$ cat src/rtl/mc_fsm_controller.sv
// Registered control FSM for the multi-cycle RV32I core. It sequences fetch, decode,
// execute, memory and writeback, and tracks halt status and the retired-instruction count.
module mc_fsm_controller #(
    parameter int MUL_EN      = 1,
    parameter int MUL_LATENCY = 4,
    parameter int MEM_WAIT_EN = 1,
    parameter int CNT_W       = 32
) (
    input  logic             clk,
    input  logic             reset,
    input  logic [6:0]       opcode,
    input  logic [6:0]       funct7,
    input  logic             mem_ready,
    input  logic             halt_cond,
    output logic [3:0]       state,
    output logic             mem_req,
    output logic             inst_done,
    output logic             illegal_inst,
    output logic             is_halted,
    output logic [CNT_W-1:0] retired_cnt
);

    typedef enum logic [3:0] {
        S_IF         = 4'd0,
        S_ID         = 4'd1,
        S_EX_R       = 4'd2,
        S_EX_IMM     = 4'd3,
        S_EX_LD_SD   = 4'd4,
        S_MEM_READ   = 4'd5,
        S_MEM_WRITE  = 4'd6,
        S_WB_LD      = 4'd7,
        S_WB_R_I     = 4'd8,
        S_EX_BRANCH  = 4'd9,
        S_EX_WB_JAL  = 4'd10,
        S_EX_WB_JALR = 4'd11,
        S_EX_ECALL   = 4'd12,
        S_EX_MUL     = 4'd13,
        S_HALT       = 4'd14
    } state_t;

    localparam logic [6:0] OP_LOAD      = 7'b0000011;
    localparam logic [6:0] OP_STORE     = 7'b0100011;
    localparam logic [6:0] OP_ARITH     = 7'b0110011;
    localparam logic [6:0] OP_ARITH_IMM = 7'b0010011;
    localparam logic [6:0] OP_BRANCH    = 7'b1100011;
    localparam logic [6:0] OP_JAL       = 7'b1101111;
    localparam logic [6:0] OP_JALR      = 7'b1100111;
    localparam logic [6:0] OP_ECALL     = 7'b1110011;
    localparam logic [6:0] F7_MULDIV    = 7'b0000001;
    localparam logic [3:0] MUL_LOAD     = 4'(MUL_LATENCY - 1);

    state_t           state_q, state_d;
    logic [3:0]       mul_cnt_q;
    logic             inst_done_q, illegal_q, halted_q;
    logic [CNT_W-1:0] cnt_q;

    logic mem_ok, retire, illegal, halt_set, mul_load;

    assign mem_ok = (MEM_WAIT_EN != 0) ? mem_ready : 1'b1;

    always_comb begin
        state_d  = state_q;
        retire   = 1'b0;
        illegal  = 1'b0;
        halt_set = 1'b0;
        mul_load = 1'b0;
        case (state_q)
            S_IF: if (mem_ok) state_d = S_ID;
            S_ID: begin
                case (opcode)
                    OP_LOAD, OP_STORE: state_d = S_EX_LD_SD;
                    OP_ARITH: begin
                        if ((MUL_EN != 0) && (funct7 == F7_MULDIV)) begin
                            state_d  = S_EX_MUL;
                            mul_load = 1'b1;
                        end else begin
                            state_d = S_EX_R;
                        end
                    end
                    OP_ARITH_IMM: state_d = S_EX_IMM;
                    OP_BRANCH:    state_d = S_EX_BRANCH;
                    OP_JAL:       state_d = S_EX_WB_JAL;
                    OP_JALR:      state_d = S_EX_WB_JALR;
                    OP_ECALL:     state_d = S_EX_ECALL;
                    default: begin
                        state_d = S_IF;
                        illegal = 1'b1;
                    end
                endcase
            end
            S_EX_LD_SD: begin
                if (opcode == OP_LOAD)       state_d = S_MEM_READ;
                else if (opcode == OP_STORE) state_d = S_MEM_WRITE;
                else begin
                    state_d = S_IF;
                    illegal = 1'b1;
                end
            end
            S_MEM_READ: if (mem_ok) state_d = S_WB_LD;
            S_MEM_WRITE: begin
                if (mem_ok) begin
                    state_d = S_IF;
                    retire  = 1'b1;
                end
            end
            S_EX_R, S_EX_IMM: state_d = S_WB_R_I;
            S_EX_MUL: if (mul_cnt_q == 4'd0) state_d = S_WB_R_I;
            S_WB_LD, S_WB_R_I, S_EX_BRANCH, S_EX_WB_JAL, S_EX_WB_JALR: begin
                state_d = S_IF;
                retire  = 1'b1;
            end
            S_EX_ECALL: begin
                retire = 1'b1;
                if (halt_cond) begin
                    state_d  = S_HALT;
                    halt_set = 1'b1;
                end else begin
                    state_d = S_IF;
                end
            end
            S_HALT: state_d = S_HALT;
            default: state_d = S_IF;
        endcase
    end

    always_ff @(posedge clk) begin
        if (reset) begin
            state_q     <= S_IF;
            mul_cnt_q   <= 4'd0;
            inst_done_q <= 1'b0;
            illegal_q   <= 1'b0;
            halted_q    <= 1'b0;
            cnt_q       <= '0;
        end else begin
            state_q     <= state_d;
            inst_done_q <= retire;
            illegal_q   <= illegal;
            if (halt_set) halted_q <= 1'b1;
            if (retire)   cnt_q    <= cnt_q + 1'b1;
            // Counter holds the remaining EX_MUL cycles after the current one.
            if (mul_load)
                mul_cnt_q <= MUL_LOAD;
            else if (state_q == S_EX_MUL && mul_cnt_q != 4'd0)
                mul_cnt_q <= mul_cnt_q - 4'd1;
        end
    end

    assign state        = state_q;
    assign mem_req      = (state_q == S_IF) || (state_q == S_MEM_READ) || (state_q == S_MEM_WRITE);
    assign inst_done    = inst_done_q;
    assign illegal_inst = illegal_q;
    assign is_halted    = halted_q;
    assign retired_cnt  = cnt_q;

endmodule

$ cat config.mk
export PLATFORM = ihp-sg13g2
export DESIGN_NAME = mc_fsm_controller
export DESIGN_NICKNAME = d
export VERILOG_FILES = /design/src/rtl/mc_fsm_controller.sv
export SDC_FILE = /design/constraint.sdc
export NUM_CORES = 1
export LEC_CHECK = 0
export ABC_CLOCK_PERIOD_IN_PS = 1800
export BUFFER_PORTS_ARGS = -buffer_cell sg13g2_buf_4
export CAP_MARGIN = 20
export CORE_AREA = 18 18 122 125
export DETAILED_ROUTE_END_ITERATION = 10
export DIE_AREA = 0 0 140 143
export PLACE_DENSITY = 0.67
export SYNTH_ARGS = -nofsm -noshare
export SYNTH_HDL_FRONTEND = slang
export SYNTH_SLANG_ARGS = --single-unit
$ cat constraint.sdc
create_clock -name clk -period 1.8 [get_ports clk]
set_input_delay 0.09 -clock clk [delete_from_list [all_inputs] [get_ports clk]]
set_output_delay 0.09 -clock clk [all_outputs]
set_load 0.01 [all_outputs]
### Yosys cells after proc, flatten, opt, wreduce, memory -nomap -nowiden

Cells that the tools add are included.

| word-level totals | value |
|---|---|
| bits in registers | 43 |
| input bits | 18 |
| output and inout bits | 40 |
| logic and storage cells | 72 |

| operators by class | value |
|---|---|
| $add $sub $neg | 2 |
| eq/ne operators | 27 |
| muxes and demuxes | 23 |
| reduce and logical (&&, ||, !) cells | 13 |

Operators by type and width:

| cell | count |
|---|---|
| case mux 4 bit (9 select lines) | 1 |
| adder 32 x 1 -> 32 bit (second input constant) | 1 |
| equality test 4 bit (second input constant) | 7 |
| equality test 7 bit (second input constant) | 4 |
| case mux 4 bit (7 select lines) | 1 |
| two-way mux 4 bit | 6 |
| equality test 4 x 3 -> 1 bit (second input constant) | 4 |
| equality test 7 x 6 -> 1 bit (second input constant) | 2 |
| two-way mux 1 bit | 9 |
| equality test 4 x 2 -> 1 bit (second input constant) | 2 |
| zero test 4 bit | 2 |
| != test 2 bit (second input constant) | 4 |
| OR reduction 8 bit | 1 |
| equality test 7 x 1 -> 1 bit (second input constant) | 1 |
| equality test 7 x 2 -> 1 bit (second input constant) | 1 |
| equality test 7 x 5 -> 1 bit (second input constant) | 1 |
| two-way mux 3 bit | 2 |
| OR reduction 2 bit | 3 |
| OR reduction 6 bit | 1 |
| equality test 4 x 1 -> 1 bit (second input constant) | 1 |
| two-way mux 2 bit | 2 |
| case mux 1 bit (2 select lines) | 2 |
| AND reduction 4 bit | 1 |
| nonzero test 4 bit | 1 |
| other kinds (4) | 5 |

### Depth between registers and ports, before layout

Gate-level depths: netlist of the first run.

| logic depth | value |
|---|---|
| word-level depth | 5 |
| mapped depth | 7 |
| gate-level depth less buffers | 5 |

### Least setup slack after synthesis of the first run

No wires, ideal clock.

| timing | value |
|---|---|
| path kind | register to register |
| start | register cnt_q[17] (netlist: retired_cnt[17]) |
| end | register cnt_q[31] (netlist: retired_cnt[31]) |
| library setup time | 122 ps |
| arrival | 1174 ps |
| data required time | 1678 ps |
| slack | 505 ps |
| stages on the path, launching flop included | 6 |
| path buffers | 0 |
| clock period less this slack | 1295 ps |
| path through | dfrbpq_1 > and4_2 > nand4_1 > nor3_2 > and4_1 > mux2_1 |

| between the ends | value |
|---|---|
| longest elaborated chain between the ends | 1 |

Ends and longest elaborated chain:

| what | line | source |
|---|---|---|
| start, declared | 55 | `logic [CNT_W-1:0] cnt_q;` |
| start signal, assigned | 139 | `if (retire) cnt_q <= cnt_q + 1'b1;` |
| adder 32 x 1 -> 32 bit | 139 |  |

No other way between the ends.
A chain may end at the register's enable or synchronous reset.

### Final worst setup path of the first run

| timing | value |
|---|---|
| start | register cnt_q[1] (netlist: retired_cnt[1]) |
| end | register cnt_q[14] (netlist: retired_cnt[14]) |

The elaborated chain is that of the path after synthesis.

==> metrics.txt, run 1 <==
share of cells above drive strength 1=18.89%; post-synthesis average cell area=15.71 um^2; Max VDD drop=3149 uV; PortBufs=57; max-fanout violation count=0; final global-route overflow total=0; commonest non-fill, non-tap cell in the layout=buf_4; fin crit share=85.91%; setup TNS=0 ns; ys flop type=dfrbpq_1; antenna violations before repair=0; crit path max fanout=7; pre-CTS setup slack=0.2809 ns; Setup WS post-layout=0.2536 ns; Seq/Total Area, Yosys=44.71%; clock root buffer master=buf_4; nets@finish=428; flops & latches, synth=43; vias in the first global route=2,431; Longest Clk Path Bufs=2; DIE WIDTH=140 um; Tmin final=1.546 ns; Yosys top cell by area=dfrbpq_1; critical path required time=1.90 ns; Detail Route Antenna Nets=0; Reg clk slew, reported paths=0.04 ns; Area contributors post-synth=dfrbpq_1 (45%), nor2_1 (5.1%), a21oi_1 (4.4%); die footprint=20,020 um^2; LEAKAGE=338.4 nW; Sequential Area=2107 um^2; GRT Total Usage=6.731%; IO Pins=58; WL final=9287 um; CP arrival=1.65 ns; Max Fclk=0.6467 GHz; post-CTS setup buffers=0; Residual DRC=0; Synth top area share=44.71%; Vias/cell=5.772; initial DRC count=119; most frequent cells in the layout=buf_4 (66), dfrbpq_1 (43), tiehi (43); Final setup viols=0; total vias in the final route=2,384; cell area power density=371.0 nW/um^2; Crit Path Class=reg2reg; mapped cell area=4712 um^2; Final HPWL DP=7519 um; CTS Buf Count=9; TAP cells=0; RSZ-0062 raised after global routing=no; Post-Syn Instances=300; multi-input logic area=2362 um^2; pin slew with the least headroom to its limit=0.3529 ns; Yosys cell types=37; YS warnings=1; die height=143 um; Avg WL per Cell=22.49 um; post-cts hold buffer count=0; Final Max Slew Viols=0; Core Area=10,970 um^2; row cnt=28; gpl congestion=0.4922; clock skew=0.003091 ns; Hold Violations, Final=0; Filler cells=640; initial core utilization=42.94%; Antenna Cells=0; CTS tree=built; status=complete, no violations; post-CTS sizing=0; clk sinks=43; area delta synth->final=26.49%; Worst Setup Start Kind=flip-flop; Hold WC Path Type=in2reg; number of max-cap violations=0; first-pass GRT wire length=15,200 um; largest net degree at the start of global routing=9; CP Capture Type=flip-flop; drt pass-1 iters=4; Worst-Skew Late Latency=0.23 ns; H-tree depth=3; max_slew headroom=85.93%
-- flip-flops by register name, indices dropped and copies added (netlist names) --
register / cells
illegal_inst: 1
state: 4
inst_done: 1
is_halted: 1
retired_cnt: 32
mul_cnt_q: 4
-- logic make-up after synthesis --
kind of cell | after synthesis | share of synthesized area (%)
other | 1 | 0.1540
muxes | 5 | 1.925
DFF | 43 | 44.71
buffers and inverters | 31 | 5.006
and+or+nand+nor | 147 | 31.19
xor gates and xnor gates | 14 | 4.313
AOI/OAI and AO/OA | 59 | 12.71
-- per-stage QoR --
step	hold slack [ns]	total power [W]	area, um^2	util (%)	instances
after detailed placement	0.2813	0.001818	5802	52.88	399
after floorplan	0.2084	0.001653	5017	-	342
after CTS	0.03982	0.002223	5960	54.32	413
after global placement	0.2770	0.001813	5802	52.88	399
final	0.05337	0.002211	5960	54.32	413
after global routing	0.03138	0.002326	5960	54.32	413
-- final cells by class --
cell class	instances	share of cell area, %
clock buffers	9	2.192
clock inverters	5	0.4566
inverters	17	1.553
multi-input cells	225	39.63
flip-flops and latches	43	35.34
tie cells	43	5.236
repair buffers	71	15.59
-- synthesized netlist by cell type (3+ instances only) --
| library cell | count |
|---|---|
| a21o_1 | 6 |
| a21oi_1 | 23 |
| a221oi_1 | 5 |
| and2_1 | 8 |
| and4_1 | 3 |
| buf_1 | 8 |
| dfrbpq_1 | 43 |
| inv_1 | 17 |
| mux2_1 | 5 |
| nand2_1 | 14 |
| nand3_1 | 14 |
| nand3b_1 | 5 |
| nand4_1 | 15 |
| nor2_1 | 33 |
| nor2b_1 | 6 |
| nor3_1 | 12 |
| nor4_1 | 8 |
| nor4_2 | 4 |
| o21ai_1 | 21 |
| or3_1 | 9 |
| or4_1 | 4 |
| xnor2_1 | 7 |
| xor2_1 | 7 |
-- worst max-delay path: stages (launching register included) --
cell and delay (ns):
dfrbpq_1 0.25, nand4_1 0.28, nor4_1 0.31, nand3_1 0.32, or3_1 0.20, a21oi_1 0.07
-- layer usage --
layer   wire length [um]  track usage, %
Metal2              4996           17.11
Metal3              4149           10.68
Metal4               141               0
Metal5                 0               0
-- report_power, final --
group	internal (W)	switching, W	total, W
combinational	0.000182	0.000253	0.000435
clock	0.000192	0.000214	0.000406
sequential	0.00134	0.0000250	0.00137
total	0.00172	0.000492	0.00221
-- path summary, 6_finish.rpt --
| check | slack (ns) | endpoint | cells past startpoint | start |
|---|---|---|---|---|
| max | 0.25 | retired_cnt[14] | 5 | retired_cnt[1] |
| min | 0.05 | is_halted | 3 | halt_cond |
| max reg2reg | 0.25 | retired_cnt[14] | 5 | retired_cnt[1] |
| min reg2reg | 0.29 | is_halted | 2 | is_halted |
No activity file was read; power rests on OpenSTA's default activity.
==> run 2: changes to the inputs <==
--- a/config.mk
+++ b/config.mk
@@ -11,7 +11,7 @@
 export CORE_AREA = 18 18 122 125
 export DETAILED_ROUTE_END_ITERATION = 10
 export DIE_AREA = 0 0 140 143
-export PLACE_DENSITY = 0.67
+export PLACE_DENSITY = 0.72
 export SYNTH_ARGS = -nofsm -noshare
 export SYNTH_HDL_FRONTEND = slang
 export SYNTH_SLANG_ARGS = --single-unit
==> metrics.txt, run 2 (synthesis gave the netlist of run 1 again) <==
Setup WS post-layout=0.2590 ns; Crit Path Class=reg2reg; clk sinks=43; status=complete, no violations; hold-critical path depth=3; total vias in the final route=2,425; setup TNS=0 ns; sequential power share=61.7%; IO Pins=58; CP top delay family=simple AND/OR/NAND/NOR gates; Reg clk slew, reported paths=0.05 ns; Metal4 WL=227 um; Final Max Slew Viols=0; CTS tree=built; Final HPWL DP=7495 um; Hold Startpoint=halt_cond; nets@finish=430; design area=5984 um^2; CP Cell Sequence=nand4_1, nor4_1, nand3_1, or3_1, a21oi_1; critical path required time=1.90 ns; switch share=22.49%; gpl congestion=0.4975; Max Fclk=0.6489 GHz; die height=143 um; die footprint=20,020 um^2; Avg WL per Cell=22.53 um; max incr delay on CP=0.31 ns; worst reg2reg path depth=5; routed length on Metal3=3806 um; vias in the first global route=2,418; Residual DRC=0; number of max-cap violations=0; WL final=9351 um; DP Area=5810 um^2; cell area power density=371.3 nW/um^2; max_slew headroom=86.32%; worst r2r src=retired_cnt[1]; H-tree depth=3; first-pass GRT wire length=15,140 um; combinational power share=19.7%; largest net degree at the start of global routing=9; area delta synth->final=26.99%; Antenna Cells=0; post-CTS setup buffers=0; CTS Buf Count=9; antenna violations before repair=0; Hold WC Path Type=in2reg; fin crit share=85.61%; Longest Clk Path Bufs=2; pin slew with the least headroom to its limit=0.3431 ns; CP arrival=1.64 ns; Sw Pwr=0.0004996 W; Metal2 wire length=5316 um; Int Power=0.001722 W; drt pass-1 iters=4; clock power share=18.5%; WHS Endpoint=is_halted; Final setup viols=0; worst flop-to-flop path endpoint=retired_cnt[13]; PortBufs=57; pre-CTS setup slack=0.2815 ns; clock root buffer master=buf_4; Tot Pwr=0.002222 W; Max VDD drop=3792 uV; most frequent cells in the layout=buf_4 (66), dfrbpq_1 (43), tiehi (43); crit path max fanout=7; final global-route overflow total=0; Core Area=10,970 um^2; share of cells above drive strength 1=18.80%; Filler cells=649; Worst Setup Start Kind=flip-flop; Finished Core Util=54.53%; LEAKAGE=335.8 nW; Tmin final=1.541 ns; clock skew=0.004654 ns; commonest non-fill, non-tap cell in the layout=buf_4; max FFs per register=32; GRT Total Usage=6.680%; Detail Route Antenna Nets=0; CP max stage cell=nor4_1; initial core utilization=42.94%; max-fanout violation count=0; TAP cells=0; DIE WIDTH=140 um; Critical path buffers and inverters=0; RSZ-0062 raised after global routing=no; Worst-Skew Late Latency=0.23 ns; initial DRC count=188; Vias/cell=5.843; multi-input logic area=2362 um^2; Hold Violations, Final=0; flop2flop setup slack=0.26 ns; CP Capture Type=flip-flop; row cnt=28; Sequential Area=2107 um^2
-- run 2: cell count changes in the layout (fill, tap and decap cells not counted), sizes merged --
| cell | before | now |
|---|---|---|
| buf | 80 | 81 |
| dlygate4sd3 | 0 | 1 |
-- run 2: worst reg2reg max path: cells and delay by family (launching register included) --
family          cells  stage delay [ns]
flops               1             0.25
compound gates      1             0.08
simple gates        4             1.09
-- run 2: repair_timing --
action / in CTS / in global routing
hold buffers: 0 / 1
endpoints found under the hold margin: 0 / 2
resized for setup: 0 / 0
-- run 2: per-layer routing --
metal	GRT usage (%)	share of wire, %	up-vias
Metal4	0	2.4	0
Metal2	18.34	57	1085
Metal5	0	0	-
Metal3	9.609	41	44
Metal1	-	-	1296
-- run 2: final cells by class --
cell class / count / share of cell area [%]
multi-input combinational: 225 / 39.48
inverter: 17 / 1.546
timing repair buffer: 73 / 15.92
clock inverter: 5 / 0.4548
sequential: 43 / 35.20
clock buffer: 9 / 2.183
tie: 43 / 5.215
-- run 2: through the flow --
step	hold slack, ns	cells
finish	0.05349	415
global route	0.05134	415
CTS	0.003265	414
detailed placement	0.2503	400
global placement	0.2460	400
floorplan	0.2084	342
-- run 2: worst max path at each step --
| stage | start | to | slack (ns) | cells after the start |
|---|---|---|---|---|
| 4_1_cts | retired_cnt[2] | retired_cnt[13] | 0.28 | 5 |
| 3_3_place_gp | retired_cnt[1] | retired_cnt[16] | 0.36 | 5 |
| 5_1_grt | retired_cnt[2] | retired_cnt[13] | 0.09 | 5 |
| 2_1_floorplan | retired_cnt[17] | retired_cnt[31] | 0.50 | 5 |
| 6_report | retired_cnt[1] | retired_cnt[13] | 0.26 | 5 |
| 3_5_place_dp | retired_cnt[2] | retired_cnt[13] | 0.28 | 5 |
-- run 2: power by group through the flow --
| stage | Combinational (W) | Sequential [W] | Clock [W] |
|---|---|---|---|
| CTS | 0.000437 | 0.00137 | 0.000426 |
| global placement | 0.000428 | 0.00139 | 0 |
| floorplan | 0.000267 | 0.00139 | 0 |
| global route | 0.000492 | 0.00137 | 0.000460 |
| detailed placement | 0.000434 | 0.00139 | 0 |
| finish | 0.000439 | 0.00137 | 0.000412 |
==> run 3: changes to the inputs <==
--- a/config.mk
+++ b/config.mk
@@ -11,7 +11,8 @@
 export CORE_AREA = 18 18 122 125
 export DETAILED_ROUTE_END_ITERATION = 10
 export DIE_AREA = 0 0 140 143
-export PLACE_DENSITY = 0.72
+export PLACE_DENSITY = 0.67
+export REMOVE_ABC_BUFFERS = 1
 export SYNTH_ARGS = -nofsm -noshare
 export SYNTH_HDL_FRONTEND = slang
 export SYNTH_SLANG_ARGS = --single-unit
==> metrics.txt, run 3 (synthesis gave the netlist of run 1 again) <==
post-CTS setup buffers=0; antenna violations before repair=0; Metal2 wire length=5083 um; CP Capture Type=flip-flop; die footprint=20,020 um^2; post-CTS sizing=0; fin crit share=85.23%; CTS tree=built; pin slew with the least headroom to its limit=0.3366 ns; Filler cells=643; Crit Path Class=reg2reg; CP arrival=1.64 ns; GRT Total Usage=6.552%; Longest Clk Path Bufs=2; Finished Core Util=54.45%; IO Pins=58; Tmin final=1.534 ns; critical path required time=1.91 ns; Int Power=0.001721 W; worst r2r src=retired_cnt[1]; CP max stage cell=nand3_1; clock power share=18.7%; final global-route overflow total=0; Final setup viols=0; pre-CTS setup slack=0.2728 ns; Max VDD drop=3652 uV; Max Fclk=0.6518 GHz; PortBufs=57; GR peak layer=Metal2; vias in the first global route=2,490; worst reg2reg path depth=5; most frequent cells in the layout=buf_4 (66), dfrbpq_1 (43), tiehi (43); RSZ-0062 raised after global routing=no; drt pass-1 iters=4; Vias/cell=5.636; largest net degree at the start of global routing=9; switch share=22.57%; crit path max fanout=7; final non-filler cell total=415; WHS=0.01594 ns; combinational power share=19.6%; Worst Setup Start Kind=flip-flop; routed length on Metal3=3892 um; Avg WL per Cell=21.79 um; number of max-cap violations=0; Detail Route Antenna Nets=0; flop2flop setup slack=0.27 ns; placed cell count=401; post-cts hold buffer count=0; cell area power density=372.1 nW/um^2; first-pass GRT wire length=14,960 um; share of cells above drive strength 1=18.80%; die height=143 um; gpl congestion=0.5007; multi-input logic area=2362 um^2; Worst-Skew Late Latency=0.23 ns; total vias in the final route=2,339; Antenna Cells=0; Setup crit end=retired_cnt[13]; Metal4 WL=66 um; Setup WS post-layout=0.2659 ns; Final Max Slew Viols=0; GR Util Metal3=10.08%; Sequential Area=2107 um^2; H-tree depth=3; commonest non-fill, non-tap cell in the layout=buf_4; max FFs per register=32; DIE WIDTH=140 um; max_slew headroom=86.58%; WL final=9042 um; Sw Pwr=0.0005017 W; setup TNS=0 ns; Residual DRC=0; worst flop-to-flop path endpoint=retired_cnt[13]; Final HPWL DP=7290 um; row cnt=28; initial DRC count=119; CP Cell Sequence=nand4_1, nor4_1, nand3_1, or3_1, a21oi_1; CTS Buf Count=9; clk sinks=43; Metal2 Usage GRT=17.08%; TAP cells=0; nets@finish=430; Hold Violations, Final=0; sequential power share=61.7%; area delta synth->final=26.80%; clock root buffer master=buf_4; clock skew=0.004521 ns; Core Area=10,970 um^2; initial core utilization=42.94%; Reg clk slew, reported paths=0.05 ns; LEAKAGE=337.1 nW; Worst Setup SP=retired_cnt[1]; Metal4 usage=0%; Hold WC Path Type=in2reg; status=complete, no violations; max incr delay on CP=0.32 ns; max-fanout violation count=0
run 3: changes by cell type in the layout (fill, tap and decap cells not counted):
cell	change
dlygate4sd3_1	-1
buf_1	+1
run 3: area by class of cell:
type	instances	share of cell area [%]
tie	43	5.223
multi-input combinational	225	39.54
inverter	17	1.549
clock inverter	5	0.4555
timing repair buffer	73	15.79
clock buffer	9	2.186
sequential	43	35.26
run 3: worst max-delay path: cells and delay by family, from the launching register on:
family,cells,cell delay [ns]
AOI/OAI and AO/OA,1,0.07
and+or+nand+nor,4,1.08
DFF,1,0.25
run 3: worst min path at each step:
stage                      from               to  cells past startpoint
after floorplan           reset     mul_cnt_q[0]                      1
after global placement    reset  retired_cnt[16]                      2
after detailed placement  reset  retired_cnt[16]                      2
after CTS                 reset  retired_cnt[16]                      2
after global routing      reset  retired_cnt[16]                      2
final                     reset  retired_cnt[16]                      2
run 3: power groups by stage:
stage | sequential (W) | clock (W) | combinational [W]
2_1_floorplan | 0.00141 | 0 | 0.000215
3_3_place_gp | 0.00139 | 0 | 0.000430
3_5_place_dp | 0.00139 | 0 | 0.000432
4_1_cts | 0.00137 | 0.000429 | 0.000434
5_1_grt | 0.00137 | 0.000471 | 0.000485
6_report | 0.00137 | 0.000415 | 0.000437
run 3: per-stage QoR:
step	instance area, um^2	total power [W]
after floorplan	4873	0.001626
after global placement	5817	0.001819
after detailed placement	5817	0.001820
after CTS	5975	0.002234
after global routing	5975	0.002328
final	5975	0.002223
run 3: layer usage:
metal / part of all wire [%] / vias up
Metal1: - / 1298
Metal2: 56 / 1025
Metal3: 43 / 16
Metal4: 0.73 / 0
Metal5: 0 / -
